## config.mk

```make
export PLATFORM = asap7
export DESIGN_NAME = memory_tank_sequencer
export DESIGN_NICKNAME = d
export VERILOG_FILES = /design/src/rtl/memory_pkg.sv /design/src/rtl/memory_tank_timer.sv /design/src/rtl/memory_tank_sequencer.sv
export SDC_FILE = /design/constraint.sdc
export NUM_CORES = 1
export LEC_CHECK = 0
export BUFFER_PORTS_ARGS = -buffer_cell BUFx2_ASAP7_75t_R
export CAP_MARGIN = 20
export CORE_MARGIN = 2
export CORE_UTILIZATION = 53
export CORNER = BC
export CTS_BUF_LIST = BUFx4_ASAP7_75t_R BUFx8_ASAP7_75t_R BUFx16f_ASAP7_75t_R
export DETAILED_ROUTE_END_ITERATION = 10
export PLACE_DENSITY = 0.79
export SLEW_MARGIN = 20
export SYNTH_ARGS = -nofsm -noshare
export SYNTH_HDL_FRONTEND = slang
export SYNTH_HIERARCHICAL = 1
export SYNTH_MINIMUM_KEEP_SIZE = 0
export SYNTH_SLANG_ARGS = --single-unit
```

## constraint.sdc

```tcl
# times in ps, capacitances in fF
create_clock -name r1_clk -period 270 [get_ports r1_clk]
set_clock_uncertainty 5 [all_clocks]
set_input_delay 27 -clock r1_clk [delete_from_list [all_inputs] [get_ports r1_clk]]
set_output_delay 27 -clock r1_clk [all_outputs]
set_load 3 [all_outputs]
```

## src/rtl/memory_pkg.sv

```systemverilog
// Shared definitions for the memory tank sequencer: FSM states, timing defaults,
// slot-address width and the gate pattern used during a transfer.
package memory_pkg;

    localparam int DIGITS_PER_MINOR_DEF = 18;
    localparam int SHORT_WORDS_DEF      = 32;
    localparam int SLOT_W               = 5;

    typedef enum logic [1:0] {
        IDLE,
        WAIT,
        XFER,
        DONE
    } tank_state_t;

    // Gate pattern {tank_out, tank_in, tank_clr}: a write must stop recirculation
    // while it drives the new data in, a read only opens the output gate.
    function automatic logic [2:0] gate_mask(input logic wr);
        return wr ? 3'b011 : 3'b100;
    endfunction

endpackage

```

## src/rtl/memory_tank_timer.sv

```systemverilog
// Free-running digit and slot counters for the circulating tank; exports the slot
// at the tank output plus strobes for the first and last digit of each minor cycle.
module memory_tank_timer
    import memory_pkg::*;
#(
    parameter int DIGITS_PER_MINOR = DIGITS_PER_MINOR_DEF,
    parameter int SHORT_WORDS      = SHORT_WORDS_DEF
) (
    input  logic              r1_clk,
    input  logic              r1_rst_n,
    output logic [SLOT_W-1:0] pos,
    output logic [SLOT_W-1:0] pos_next,
    output logic              digit0,
    output logic              slot_end
);

    localparam int DIG_W = (DIGITS_PER_MINOR > 1) ? $clog2(DIGITS_PER_MINOR) : 1;
    localparam logic [DIG_W-1:0]  DIG_LAST = DIG_W'(DIGITS_PER_MINOR - 1);
    localparam logic [SLOT_W-1:0] POS_LAST = SLOT_W'(SHORT_WORDS - 1);

    logic [DIG_W-1:0] digit;

    assign digit0   = (digit == '0);
    assign slot_end = (digit == DIG_LAST);
    assign pos_next = (pos == POS_LAST) ? '0 : pos + SLOT_W'(1);

    // The slot advances only when the last digit of the minor cycle has passed.
    always_ff @(posedge r1_clk or negedge r1_rst_n) begin
        if (!r1_rst_n) begin
            digit <= '0;
            pos   <= '0;
        end else if (slot_end) begin
            digit <= '0;
            pos   <= pos_next;
        end else begin
            digit <= digit + DIG_W'(1);
        end
    end

endmodule

```

## src/rtl/memory_tank_sequencer.sv

```systemverilog
// Arbitrates two requesters onto one circulating memory tank and times the gates.
// Optional macro MEMORY_TANK_SEQ_MONITOR_EN adds the monitor / monitor_hit outputs.
module memory_tank_sequencer
    import memory_pkg::*;
#(
    parameter int DIGITS_PER_MINOR = DIGITS_PER_MINOR_DEF,
    parameter int SHORT_WORDS      = SHORT_WORDS_DEF
) (
    input  logic              r1_clk,
    input  logic              r1_rst_n,
    input  logic [1:0]        req,
    input  logic [SLOT_W-1:0] addr0,
    input  logic [SLOT_W-1:0] addr1,
    input  logic              long0,
    input  logic              long1,
    input  logic              wr0,
    input  logic              wr1,
    output logic [1:0]        ack,
    output logic              err,
    output logic              tank_out,
    output logic              tank_in,
    output logic              tank_clr,
    output logic [SLOT_W-1:0] pos,
    output logic              busy
`ifdef MEMORY_TANK_SEQ_MONITOR_EN
    ,
    output logic              monitor,
    output logic              monitor_hit
`endif
);

    tank_state_t       state;
    logic [SLOT_W-1:0] pos_next;
    logic              digit0;
    logic              slot_end;

    logic              grant1;
    logic              last_one;
    logic [SLOT_W-1:0] addr_q;
    logic              long_q;
    logic              wr_q;
    logic              slots_left;

    logic              pick1;
    logic [SLOT_W-1:0] sel_addr;
    logic              sel_long;
    logic              sel_wr;

    memory_tank_timer #(
        .DIGITS_PER_MINOR(DIGITS_PER_MINOR),
        .SHORT_WORDS     (SHORT_WORDS)
    ) u_timer (
        .r1_clk  (r1_clk),
        .r1_rst_n(r1_rst_n),
        .pos     (pos),
        .pos_next(pos_next),
        .digit0  (digit0),
        .slot_end(slot_end)
    );

    // Round-robin: requester 1 wins a tie only when requester 0 was served last.
    always_comb begin
        pick1    = req[1] & (~req[0] | ~last_one);
        sel_addr = pick1 ? addr1 : addr0;
        sel_long = pick1 ? long1 : long0;
        sel_wr   = pick1 ? wr1   : wr0;
    end

    // Entry into XFER is decided one cycle early (last digit of the preceding slot)
    // so the registered gates open exactly on digit 0 of the addressed slot.
    always_ff @(posedge r1_clk or negedge r1_rst_n) begin
        if (!r1_rst_n) begin
            state      <= IDLE;
            grant1     <= 1'b0;
            last_one   <= 1'b1;
            addr_q     <= '0;
            long_q     <= 1'b0;
            wr_q       <= 1'b0;
            slots_left <= 1'b0;
            ack        <= 2'b00;
            err        <= 1'b0;
            {tank_out, tank_in, tank_clr} <= 3'b000;
        end else begin
            ack <= 2'b00;
            err <= 1'b0;
            case (state)
                IDLE: begin
                    if (req != 2'b00) begin
                        grant1   <= pick1;
                        last_one <= pick1;
                        addr_q   <= sel_addr;
                        long_q   <= sel_long;
                        wr_q     <= sel_wr;
                        if (sel_long && sel_addr[0]) begin
                            state <= DONE;
                            ack   <= pick1 ? 2'b10 : 2'b01;
                            err   <= 1'b1;
                        end else if (slot_end && (pos_next == sel_addr)) begin
                            state      <= XFER;
                            slots_left <= sel_long;
                            {tank_out, tank_in, tank_clr} <= gate_mask(sel_wr);
                        end else begin
                            state <= WAIT;
                        end
                    end
                end
                WAIT: begin
                    if (slot_end && (pos_next == addr_q)) begin
                        state      <= XFER;
                        slots_left <= long_q;
                        {tank_out, tank_in, tank_clr} <= gate_mask(wr_q);
                    end
                end
                XFER: begin
                    if (slot_end) begin
                        if (slots_left) begin
                            slots_left <= 1'b0;
                        end else begin
                            state <= DONE;
                            ack   <= grant1 ? 2'b10 : 2'b01;
                            {tank_out, tank_in, tank_clr} <= 3'b000;
                        end
                    end
                end
                DONE: begin
                    state <= IDLE;
                end
                default: begin
                    state <= IDLE;
                end
            endcase
        end
    end

    assign busy = (state != IDLE);

`ifdef MEMORY_TANK_SEQ_MONITOR_EN
    assign monitor     = digit0;
    assign monitor_hit = (state == XFER);
`else
    logic unused_digit0;
    assign unused_digit0 = digit0;
`endif

endmodule

```

==> results.md, run 1 <==
- Maximum achievable frequency: 3680 MHz
- Post-layout min period: 272 ps
- Core Area: 51.2 µm²
- Number of cells in the finished layout apart from fillers: 326
- Overall power of the completed layout: 0.678 mW
- Routability cong.: 0.529
- Cell count after placement: 320
- Die Area: 129 µm²
- Length of routed M3 wiring: 251 µm
- Arrival time at the worst endpoint: 295 ps
- Violated checks: negative setup slack
- Net total in the final layout: 293
- Highest routed metal layer: M5
- Number of routed nets with antenna violations: 0
- Total GRT Usage: 5.16%
- GR Overflow Total: 0
- Share of final-layout standard cells stronger than drive strength 1: 41.2%
- Routed length on M2: 221 µm
- Via Count: 2,083
- Biggest fanout along the worst timing path: 6
- Number of fill cells: 302
- Result of the run: finished, violations left
- Worst rel slew slack: 71.2%
- Routed wire length: 541 µm
- Count of unresolved DRC violations after routing: 0
- Worst IR drop on VDD: 3890 µV
- Floorplan row count: 26
- Amount of wire on M4 after detailed routing: 60 µm
- Per-cell via count in the routed design: 6.39
- Yosys synthesis warning count: 33
- Ports placed on the boundary: 30
- Most frequent cells in the layout: BUFx2, INVx1, DFFASRHQNx1, TIEHIx1, OA21x2
- Worst-Skew Late Latency: 41 ps
- CTS tree: done
- WS Path Type: reg2reg
- Buffer cell driving the clock tree root: BUFx4
- First-pass GRT wire length: 873 µm
- Number of clock sinks: 27
- Largest net degree at the start of global routing: 28
- Antenna Cells: 0
- Setup_tns: -3.29 ps
- Most common cell after layout, fill and taps aside: BUFx2
- Synthesized area divided by synthesized cell count: 0.136 µm²
- Maximum clock path buffer count: 2
- H-tree depth reported by CTS: 1
- CTS clk-pin slew, worst paths: 22 ps
- Routed WL per cell: 1.66 µm
- Number of maximum-capacitance constraint violations: 0
- Resize count post-CTS: 0
- Measured slew at the worst slew-check pin: 92.3 ps
- Final count of pins violating max slew: 0
- Worst min-delay path class: in2async
- Pre-CTS setup slack: -1.08 ps
- Setup ws final: -1.68 ps
- Number of global-route vias before repair: 1,887
- Drt first-iter violations: 72
- Estimated wirelength of the detail-placed design: 438 µm
- Element type at the critical path end: register
- Leakage: 18.6 nW
- Port Buf Inserts: 29
- Instance count of the mapped netlist: 212
- Total of endpoints with negative setup slack in the final report: 2
- Starting density of the core: 56.4%
- Width of the die: 11.4 µm
- RSZ-0062 raised after global routing: yes
- Layout overhead on the synthesized area: 18.3%
- CP Launch Type: register
- Power Density: 19,900 nW/µm²
- Share of the clock period used by the worst path after layout: 101%
- Post-Syn Area: 28.8 µm²
- Required time of the critical path: 294 ps
- Inserted Clock Buffers: 3
- Detailed-router iteration count before antenna repair: 2
- Die Ht: 11.4 µm
- Hold Vio Cnt, Final: 0
-- layout make-up --
| cell class | instances | area, µm² | area share (%) |
|---|---|---|---|
| multi-input cells | 138 | 15.8 | 46.2 |
| flip-flops and latches | 27 | 10.2 | 30.0 |
| repair buffers | 45 | 3.50 | 10.3 |
| inverters | 33 | 1.52 | 4.44 |
| well taps | 52 | 1.52 | 4.44 |
| tie cells | 27 | 1.18 | 3.46 |
| clock buffers | 4 | 0.408 | 1.20 |
-- through the flow --
stage	hold slack, ps	util (%)	instance area, µm²
floorplan	-3.79	-	30.1
CTS	4.04	66.7	34.1
detailed placement	38.6	65.6	33.5
finish	1.91	66.7	34.1
global placement	38.3	65.6	33.5
global route	3.02	66.7	34.1
-- sequential cells by signal (all words and copies together), names as in the netlist, 2 cells and up --
name / count
addr_q: 5
u_timer/digit: 5
ack: 2
state: 2
u_timer/pos: 5
-- path summary, 6_finish.rpt --
kind	endpoint	from	slack, ps	depth (start not counted)
setup / recovery	tank_in	u_timer/pos[0]	-2	9
hold / removal	addr_q[1]	r1_rst_n	2	2
setup reg to reg	tank_in	u_timer/pos[0]	-2	9
hold reg to reg	addr_q[2]	addr_q[2]	40	1
max in group asynchronous	last_one	r1_rst_n	210	2
min in group r1_clk	last_one	req[0]	5	3
-- routing by layer --
metal | global-route usage [%] | vias up
M1 | - | 808
M2 | 12.5 | 1151
M3 | 9.81 | 113
M4 | 1.93 | 11
M5 | 0.750 | 0
M6 | 0 | 0
M7 | 0 | -
-- power by group --
part	internal (mW)	switching (mW)	leakage, nW	total, mW
Sequential	0.192	0.0427	3.13	0.235
Clock	0.0357	0.0450	0.304	0.0807
Combinational	0.188	0.174	15.2	0.362
Total	0.416	0.262	18.6	0.678
-- critical path, cell delays in order (launching register included) --
cell and delay [ps]:
DFFASRHQNx1 57, OR4x1 34, XNOR2x2 25, OA22x2 18, AND5x2 24, AO31x2 17
OA211x2 19, AND4x2 29, OR3x1 13, OA21x2 15
-- timing repair --
item	4_1_cts	5_1_grt
hold buffers	1	0
pin swaps	4	1
endpoints found under the hold margin	26	0
setup buffers	1	0
endpoints found under the setup margin	3	3
Power figures use the tool's default switching activity.
==> run 2, diff against run 1 <==
--- a/config.mk
+++ b/config.mk
@@ -12,6 +12,7 @@
 export CORNER = BC
 export CTS_BUF_LIST = BUFx4_ASAP7_75t_R BUFx8_ASAP7_75t_R BUFx16f_ASAP7_75t_R
 export DETAILED_ROUTE_END_ITERATION = 10
+export HOLD_SLACK_MARGIN = 8.0
 export PLACE_DENSITY = 0.79
 export SLEW_MARGIN = 20
 export SYNTH_ARGS = -nofsm -noshare
==> run 2 against run 1 <==
Effect of this change: the flow still finishes with violations (negative setup slack); maximum frequency hardly changed; cell count is 1.5% higher; via count is 0.86% higher; clock power hardly changed; die area stayed put; flip-flop and latch count stayed put; global-route usage is 0.11 points higher; non-clock buffer count is 5 higher; combinational power hardly changed; wire length is 2.0% higher; largest cell class unchanged; largest power group unchanged; highest routed layer unchanged.
==> results.md, run 2 (synthesized netlist as in run 1, its figures left out) <==
- Result of the run: finished, violations left
- Violated checks: negative setup slack
- Required time of the critical path: 293 ps (about the same)
- Share of final-layout standard cells stronger than drive strength 1: 42.3% (+1.1 points)
- Width of the die: 11.4 µm (unchanged)
- Pre-CTS setup slack: -1.08 ps (unchanged)
- Crit path buf inv count: 0 (unchanged)
- Biggest fanout along the worst timing path: 6 (unchanged)
- Inserted Clock Buffers: 3 (unchanged)
- Detailed-router iteration count before antenna repair: 2 (unchanged)
- CTS clk-pin slew, worst paths: 21 ps (about the same)
- Routability cong.: 0.529 (unchanged)
- Leakage: 18.8 nW (+1.2%)
- Clock power share: 11.9% (about the same)
- GR Overflow Total: 0 (unchanged)
- Arrival time at the worst endpoint: 295 ps (about the same)
- First-pass GRT wire length: 886 µm (+1.5%)
- Family with the most delay on the worst path: simple AND/OR/NAND/NOR gates
- CP Launch Type: register
- Logic pwr share: 53.5% (about the same)
- Worst IR drop on VDD: 3880 µV (-0.12%)
- Top flop regs: addr_q: 5 flops, u_timer/digit: 5 flops, u_timer/pos: 5 flops
- Total GRT Usage: 5.26% (+0.11 points)
- Share of total power in sequential cells: 34.6% (about the same)
- Measured slew at the worst slew-check pin: 87.3 ps (-5.03 ps)
- Switch Pwr: 0.262 mW (+0.20%)
- Core Area: 51.2 µm² (unchanged)
- Number of fill cells: 300 (-0.66%)
- Buffer cell driving the clock tree root: BUFx4
- Post-layout min period: 272 ps (-0.126 ps)
- Count of unresolved DRC violations after routing: 0 (unchanged)
- Via Count: 2,101 (+0.86%)
- Share of the clock period used by the worst path after layout: 101% (about the same)
- Number of cells in the finished layout apart from fillers: 331 (+1.5%)
- CTS tree: done
- Most frequent cells in the layout: BUFx2, INVx1, DFFASRHQNx1, TIEHIx1, OA21x2
- Worst Hold Slack: 9.53 ps (+7.62 ps)
- Length of routed M3 wiring: 259 µm (+3.2%)
- Hold Vio Cnt, Final: 0 (unchanged)
- Routed wire length: 552 µm (+2.0%)
- Final count of pins violating max slew: 0 (unchanged)
- RSZ-0062 raised after global routing: yes
- Resize count post-CTS: 0 (unchanged)
- Setup ws final: -1.55 ps (+0.126 ps)
- Delay of the slowest cell on the worst path: 57 ps (about the same)
- Total internal power: 0.417 mW (+0.29%)
- Net total in the final layout: 298 (+1.7%)
- Ports placed on the boundary: 30 (unchanged)
- Element type at the critical path end: register
- Routed length on M2: 226 µm (+2.3%)
- Starting density of the core: 56.4% (unchanged)
- Per-cell via count in the routed design: 6.35 (-0.66%)
- H-tree depth reported by CTS: 1 (unchanged)
- Critical path, cell by cell: OR4x1, XNOR2x2, OA22x2, AND5x2, AO31x2, OA211x2, AND4x2, OR3x1, OA21x2
- Maximum achievable frequency: 3680 MHz (about the same)
- Drt first-iter violations: 56 (-22%)
- Setup_tns: -3.04 ps (+0.251 ps)
- Routed WL per cell: 1.67 µm (+0.49%)
- Worst min-delay path class: in2reg
- Number of clock sinks: 27 (unchanged)
- Number of global-route vias before repair: 1,903 (+0.85%)
- Die Ht: 11.4 µm (unchanged)
- Switching share of power: 38.6% (about the same)
- Die Area: 129 µm² (unchanged)
- Final core utilization: 67.4% (+0.71 points)
- Cell count after placement: 320 (unchanged)
- Antenna Cells: 0 (unchanged)
- Amount of wire on M4 after detailed routing: 60 µm (unchanged)
- Number of maximum-capacitance constraint violations: 0 (unchanged)
- Port Buf Inserts: 29 (unchanged)
- Largest net degree at the start of global routing: 27 (-3.6%)
- Most common cell after layout, fill and taps aside: BUFx2
- Total of endpoints with negative setup slack in the final report: 2 (unchanged)
- Power Density: 19,700 nW/µm² (-0.80%)
- WS Path Type: reg2reg
- Finished Cell Area: 34.5 µm² (+1.1%)
- Layout overhead on the synthesized area: 19.6%
- Floorplan row count: 26 (unchanged)
- Estimated wirelength of the detail-placed design: 438 µm (unchanged)
- Worst rel slew slack: 72.7% (+1.6 points)
- Post-placement cell area: 33.5 µm² (unchanged)
- Standard cell with the maximum stage delay on the critical path: DFFASRHQNx1
- Maximum clock path buffer count: 2 (unchanged)
- Worst-Skew Late Latency: 41 ps (about the same)
- Number of routed nets with antenna violations: 0 (unchanged)
- Overall power of the completed layout: 0.679 mW (+0.26%)
==> run 2: cell count changes in the layout (fill, tap and decap cells not counted), sizes merged <==
cell / previous run / this run
BUF: 49 / 54
==> run 2: worst reg2reg max path: stages (launching register included) <==
cell and delay, ps:
DFFASRHQNx1 57, OR4x1 34, XNOR2x2 25, OA22x2 18, AND5x2 25, AO31x2 17
OA211x2 19, AND4x2 29, OR3x1 14, OA21x2 15
==> run 2: repair_timing <==
| action | CTS | global route |
|---|---|---|
| setup buffers | 1 | 0 |
| pin swaps | 4 | 1 |
| endpoints found under the hold margin | 28 | 0 |
| endpoints found under the setup margin | 3 | 3 |
| hold buffers | 6 | 0 |
==> run 2: final timing paths <==
check	start	end	slack, ps	depth (start not counted)
setup / recovery	u_timer/pos[0]	tank_in	-2	9
max in group asynchronous	r1_rst_n	state[0]	199	5
setup reg to reg	u_timer/pos[0]	tank_in	-2	9
hold / removal	addr0[2]	addr_q[2]	10	4
min in group asynchronous	r1_rst_n	last_one	16	5
hold reg to reg	addr_q[2]	addr_q[2]	40	1
==> run 2: cell type report <==
| class | count | area (µm²) | share of cell area, % |
|---|---|---|---|
| clock buffers | 4 | 0.408 | 1.18 |
| repair buffers | 50 | 3.86 | 11.2 |
| flip-flops and latches | 27 | 10.2 | 29.7 |
| tie cells | 27 | 1.18 | 3.42 |
| well taps | 52 | 1.52 | 4.40 |
| inverters | 33 | 1.52 | 4.40 |
| multi-input cells | 138 | 15.8 | 45.7 |
==> run 2: metal layers <==
| layer | share of wire [%] | track usage [%] |
|---|---|---|
| M2 | 41 | 12.7 |
| M3 | 47 | 10.1 |
| M4 | 11 | 1.87 |
| M5 | 1.1 | 0.750 |
| M6 | 0 | 0 |
| M7 | 0 | 0 |
==> run 2: power groups by stage <==
stage	clock [mW]	combinational, mW	sequential, mW
finish	0.0805	0.364	0.235
global placement	0	0.358	0.239
CTS	0.0811	0.364	0.235
floorplan	0	0.325	0.228
detailed placement	0	0.361	0.239
global route	0.0860	0.381	0.238
==> run 3, diff against run 2 <==
--- a/config.mk
+++ b/config.mk
@@ -8,12 +8,12 @@
 export BUFFER_PORTS_ARGS = -buffer_cell BUFx2_ASAP7_75t_R
 export CAP_MARGIN = 20
 export CORE_MARGIN = 2
-export CORE_UTILIZATION = 53
+export CORE_UTILIZATION = 45
 export CORNER = BC
 export CTS_BUF_LIST = BUFx4_ASAP7_75t_R BUFx8_ASAP7_75t_R BUFx16f_ASAP7_75t_R
 export DETAILED_ROUTE_END_ITERATION = 10
 export HOLD_SLACK_MARGIN = 8.0
-export PLACE_DENSITY = 0.79
+export PLACE_DENSITY = 0.7
 export SLEW_MARGIN = 20
 export SYNTH_ARGS = -nofsm -noshare
 export SYNTH_HDL_FRONTEND = slang
==> constraint.sdc (replaced) <==
# times in ps, capacitances in fF
create_clock -name r1_clk -period 260 [get_ports r1_clk]
set_clock_uncertainty 5 [all_clocks]
set_input_delay 26 -clock r1_clk [delete_from_list [all_inputs] [get_ports r1_clk]]
set_output_delay 26 -clock r1_clk [all_outputs]
set_load 3 [all_outputs]
==> run 3 against run 2 <==
Effect of this change: the flow still finishes with violations (negative setup slack); final area grew 2.6%; first-iteration DRC count down 16%; setup slack lost 11 ps; combinational power up 5.5%; clock-buffer cell count unchanged; register-to-register slack worse by 11 ps; utilization down 10 points; hold slack got worse by 0.25 ps; die area increased by 11%; critical path type unchanged; critical endpoint is now tank_out.
==> results.md, run 3 (synthesized netlist as in run 1, its figures left out) <==
- Port Buf Inserts: 29 (unchanged)
- Width of the die: 12.0 µm (+5.5%)
- Die Ht: 12.0 µm (+5.5%)
- Most frequent cells in the layout: BUFx2, INVx1, DFFASRHQNx1, TIEHIx1, BUFx3
- Layout overhead on the synthesized area: 22.7%
- First-pass GRT wire length: 915 µm (+3.3%)
- Routed wire length: 569 µm (+3.1%)
- Starting density of the core: 46.4% (-10 points)
- Post-layout min period: 273 ps (+1.46 ps)
- Share of final-layout standard cells stronger than drive strength 1: 44.6% (+2.3 points)
- Number of routed nets with antenna violations: 0 (unchanged)
- Core Area: 62.2 µm² (+21%)
- Number of global-route vias before repair: 1,892 (-0.58%)
- Buffer cell driving the clock tree root: BUFx4
- Measured slew at the worst slew-check pin: 87.9 ps (+0.676 ps)
- CP Launch Type: register
- Arrival time at the worst endpoint: 297 ps (+3 ps)
- Overall power of the completed layout: 0.710 mW (+4.5%)
- Net total in the final layout: 304 (+2.0%)
- GR Overflow Total: 0 (unchanged)
- Element type at the critical path end: register
- Post-placement cell area: 34.2 µm² (+2.0%)
- Total of endpoints with negative setup slack in the final report: 4 (+2)
- Share of the clock period used by the worst path after layout: 105% (+4.4 points)
- Floorplan row count: 29 (+12%)
- Maximum achievable frequency: 3660 MHz (-0.54%)
- Leakage: 19.7 nW (+4.8%)
- Setup_tns: -38.2 ps (-35.2 ps)
- CTS tree: done
- Cell count after placement: 331 (+3.4%)
- RSZ-0062 raised after global routing: yes
- Power Density: 20,100 nW/µm² (+1.8%)
- Pre-CTS setup slack: -10.6 ps (-9.56 ps)
- Ports placed on the boundary: 30 (unchanged)
- Amount of wire on M4 after detailed routing: 52 µm (-13%)
- CTS clk-pin slew, worst paths: 21 ps (about the same)
- Biggest fanout along the worst timing path: 7 (+1)
- Top flop regs: addr_q: 5 flops, u_timer/digit: 5 flops, u_timer/pos: 5 flops
- Worst IR drop on VDD: 4110 µV (+5.7%)
- Per-cell via count in the routed design: 6.11 (-3.7%)
- Maximum clock path buffer count: 2 (unchanged)
- Number of clock sinks: 27 (unchanged)
- Most common cell after layout, fill and taps aside: BUFx2
- WS Path Type: reg2reg
- Worst min-delay path class: in2reg
- Die Area: 144 µm² (+11%)
- Largest net degree at the start of global routing: 27 (unchanged)
- Routed length on M2: 238 µm (+5.3%)
- Inserted Clock Buffers: 3 (unchanged)
- Detailed-router iteration count before antenna repair: 4 (+2)
- Routed WL per cell: 1.66 µm (-0.53%)
- Required time of the critical path: 284 ps (-9 ps)
- Routability cong.: 0.565 (+6.9%)
- Final count of pins violating max slew: 0 (unchanged)
- Drt first-iter violations: 47 (-16%)
- Worst-Skew Late Latency: 41 ps (about the same)
- Via Count: 2,096 (-0.24%)
- H-tree depth reported by CTS: 1 (unchanged)
- Estimated wirelength of the detail-placed design: 454 µm (+3.5%)
- Setup ws final: -13.0 ps (-11.5 ps)
- Finished Cell Area: 35.4 µm² (+2.6%)
- Highest routed metal layer: M5
- Violated checks: negative setup slack
- Count of unresolved DRC violations after routing: 0 (unchanged)
- Number of maximum-capacitance constraint violations: 0 (unchanged)
- Antenna Cells: 0 (unchanged)
- Length of routed M3 wiring: 264 µm (+1.9%)
- Hold Vio Cnt, Final: 0 (unchanged)
- Total GRT Usage: 4.75% (-0.51 points)
- Worst rel slew slack: 72.5% (-0.21 points)
- Number of cells in the finished layout apart from fillers: 343 (+3.6%)
- Result of the run: finished, violations left
## run 3: timing repair
item                                   4_1_cts  5_1_grt
setup buffers                                0        1
hold buffers                                 7        0
gates resized for setup                      0        4
setup endpoints to repair                    4        4
endpoints found under the hold margin       29        0
pin swaps                                    5        3
## run 3: cell type report
class / count / area (µm²)
fillers: 356 / 26.8
multi-input cells: 138 / 15.8
flip-flops and latches: 27 / 10.2
repair buffers: 56 / 4.49
well taps: 58 / 1.69
inverters: 33 / 1.53
tie cells: 27 / 1.18
clock buffers: 4 / 0.408
## run 3: final timing paths
kind	from	slack [ps]	cells past startpoint	endpoint
worst max-delay path	u_timer/pos[0]	-13	9	tank_out
worst min-delay path	req[1]	9	3	last_one
worst max register to register	u_timer/pos[0]	-13	9	tank_out
worst min register to register	addr_q[2]	40	1	addr_q[2]
max in group asynchronous	r1_rst_n	192	5	u_timer/pos[4]
min in group asynchronous	r1_rst_n	14	5	last_one
## run 3: metal layers
| metal | up-vias | track usage, % |
|---|---|---|
| M7 | - | 0 |
| M6 | 0 | 0 |
| M5 | 0 | 1.36 |
| M4 | 17 | 1.65 |
| M3 | 107 | 8.62 |
| M2 | 1139 | 11.6 |
| M1 | 833 | - |
## run 3: where the power goes
part	internal, mW	total (mW)	switching [mW]	leakage [nW]
combinational	0.200	0.384	0.184	16.3
clock	0.0371	0.0842	0.0472	0.304
sequential	0.200	0.242	0.0422	3.13
total	0.437	0.710	0.273	19.7
## run 3: through the flow
| step | hold slack [ps] | util (%) |
|---|---|---|
| after global placement | 38.5 | 55.1 |
| after CTS | 8.49 | 56.5 |
| after floorplan | -4.79 | - |
| final | 9.28 | 56.9 |
| after global routing | 8.98 | 56.9 |
| after detailed placement | 37.5 | 55.1 |
## run 3: worst max-delay path: stages, from the launching register on
cell and delay (ps):
DFFASRHQNx1 59, OR4x1 35, XNOR2x2 25, OA22x2 18, AND5x2 24, AO31x2 17, OA211x2 19, AND4x2 29
OR3x1 13, OA21x2 15
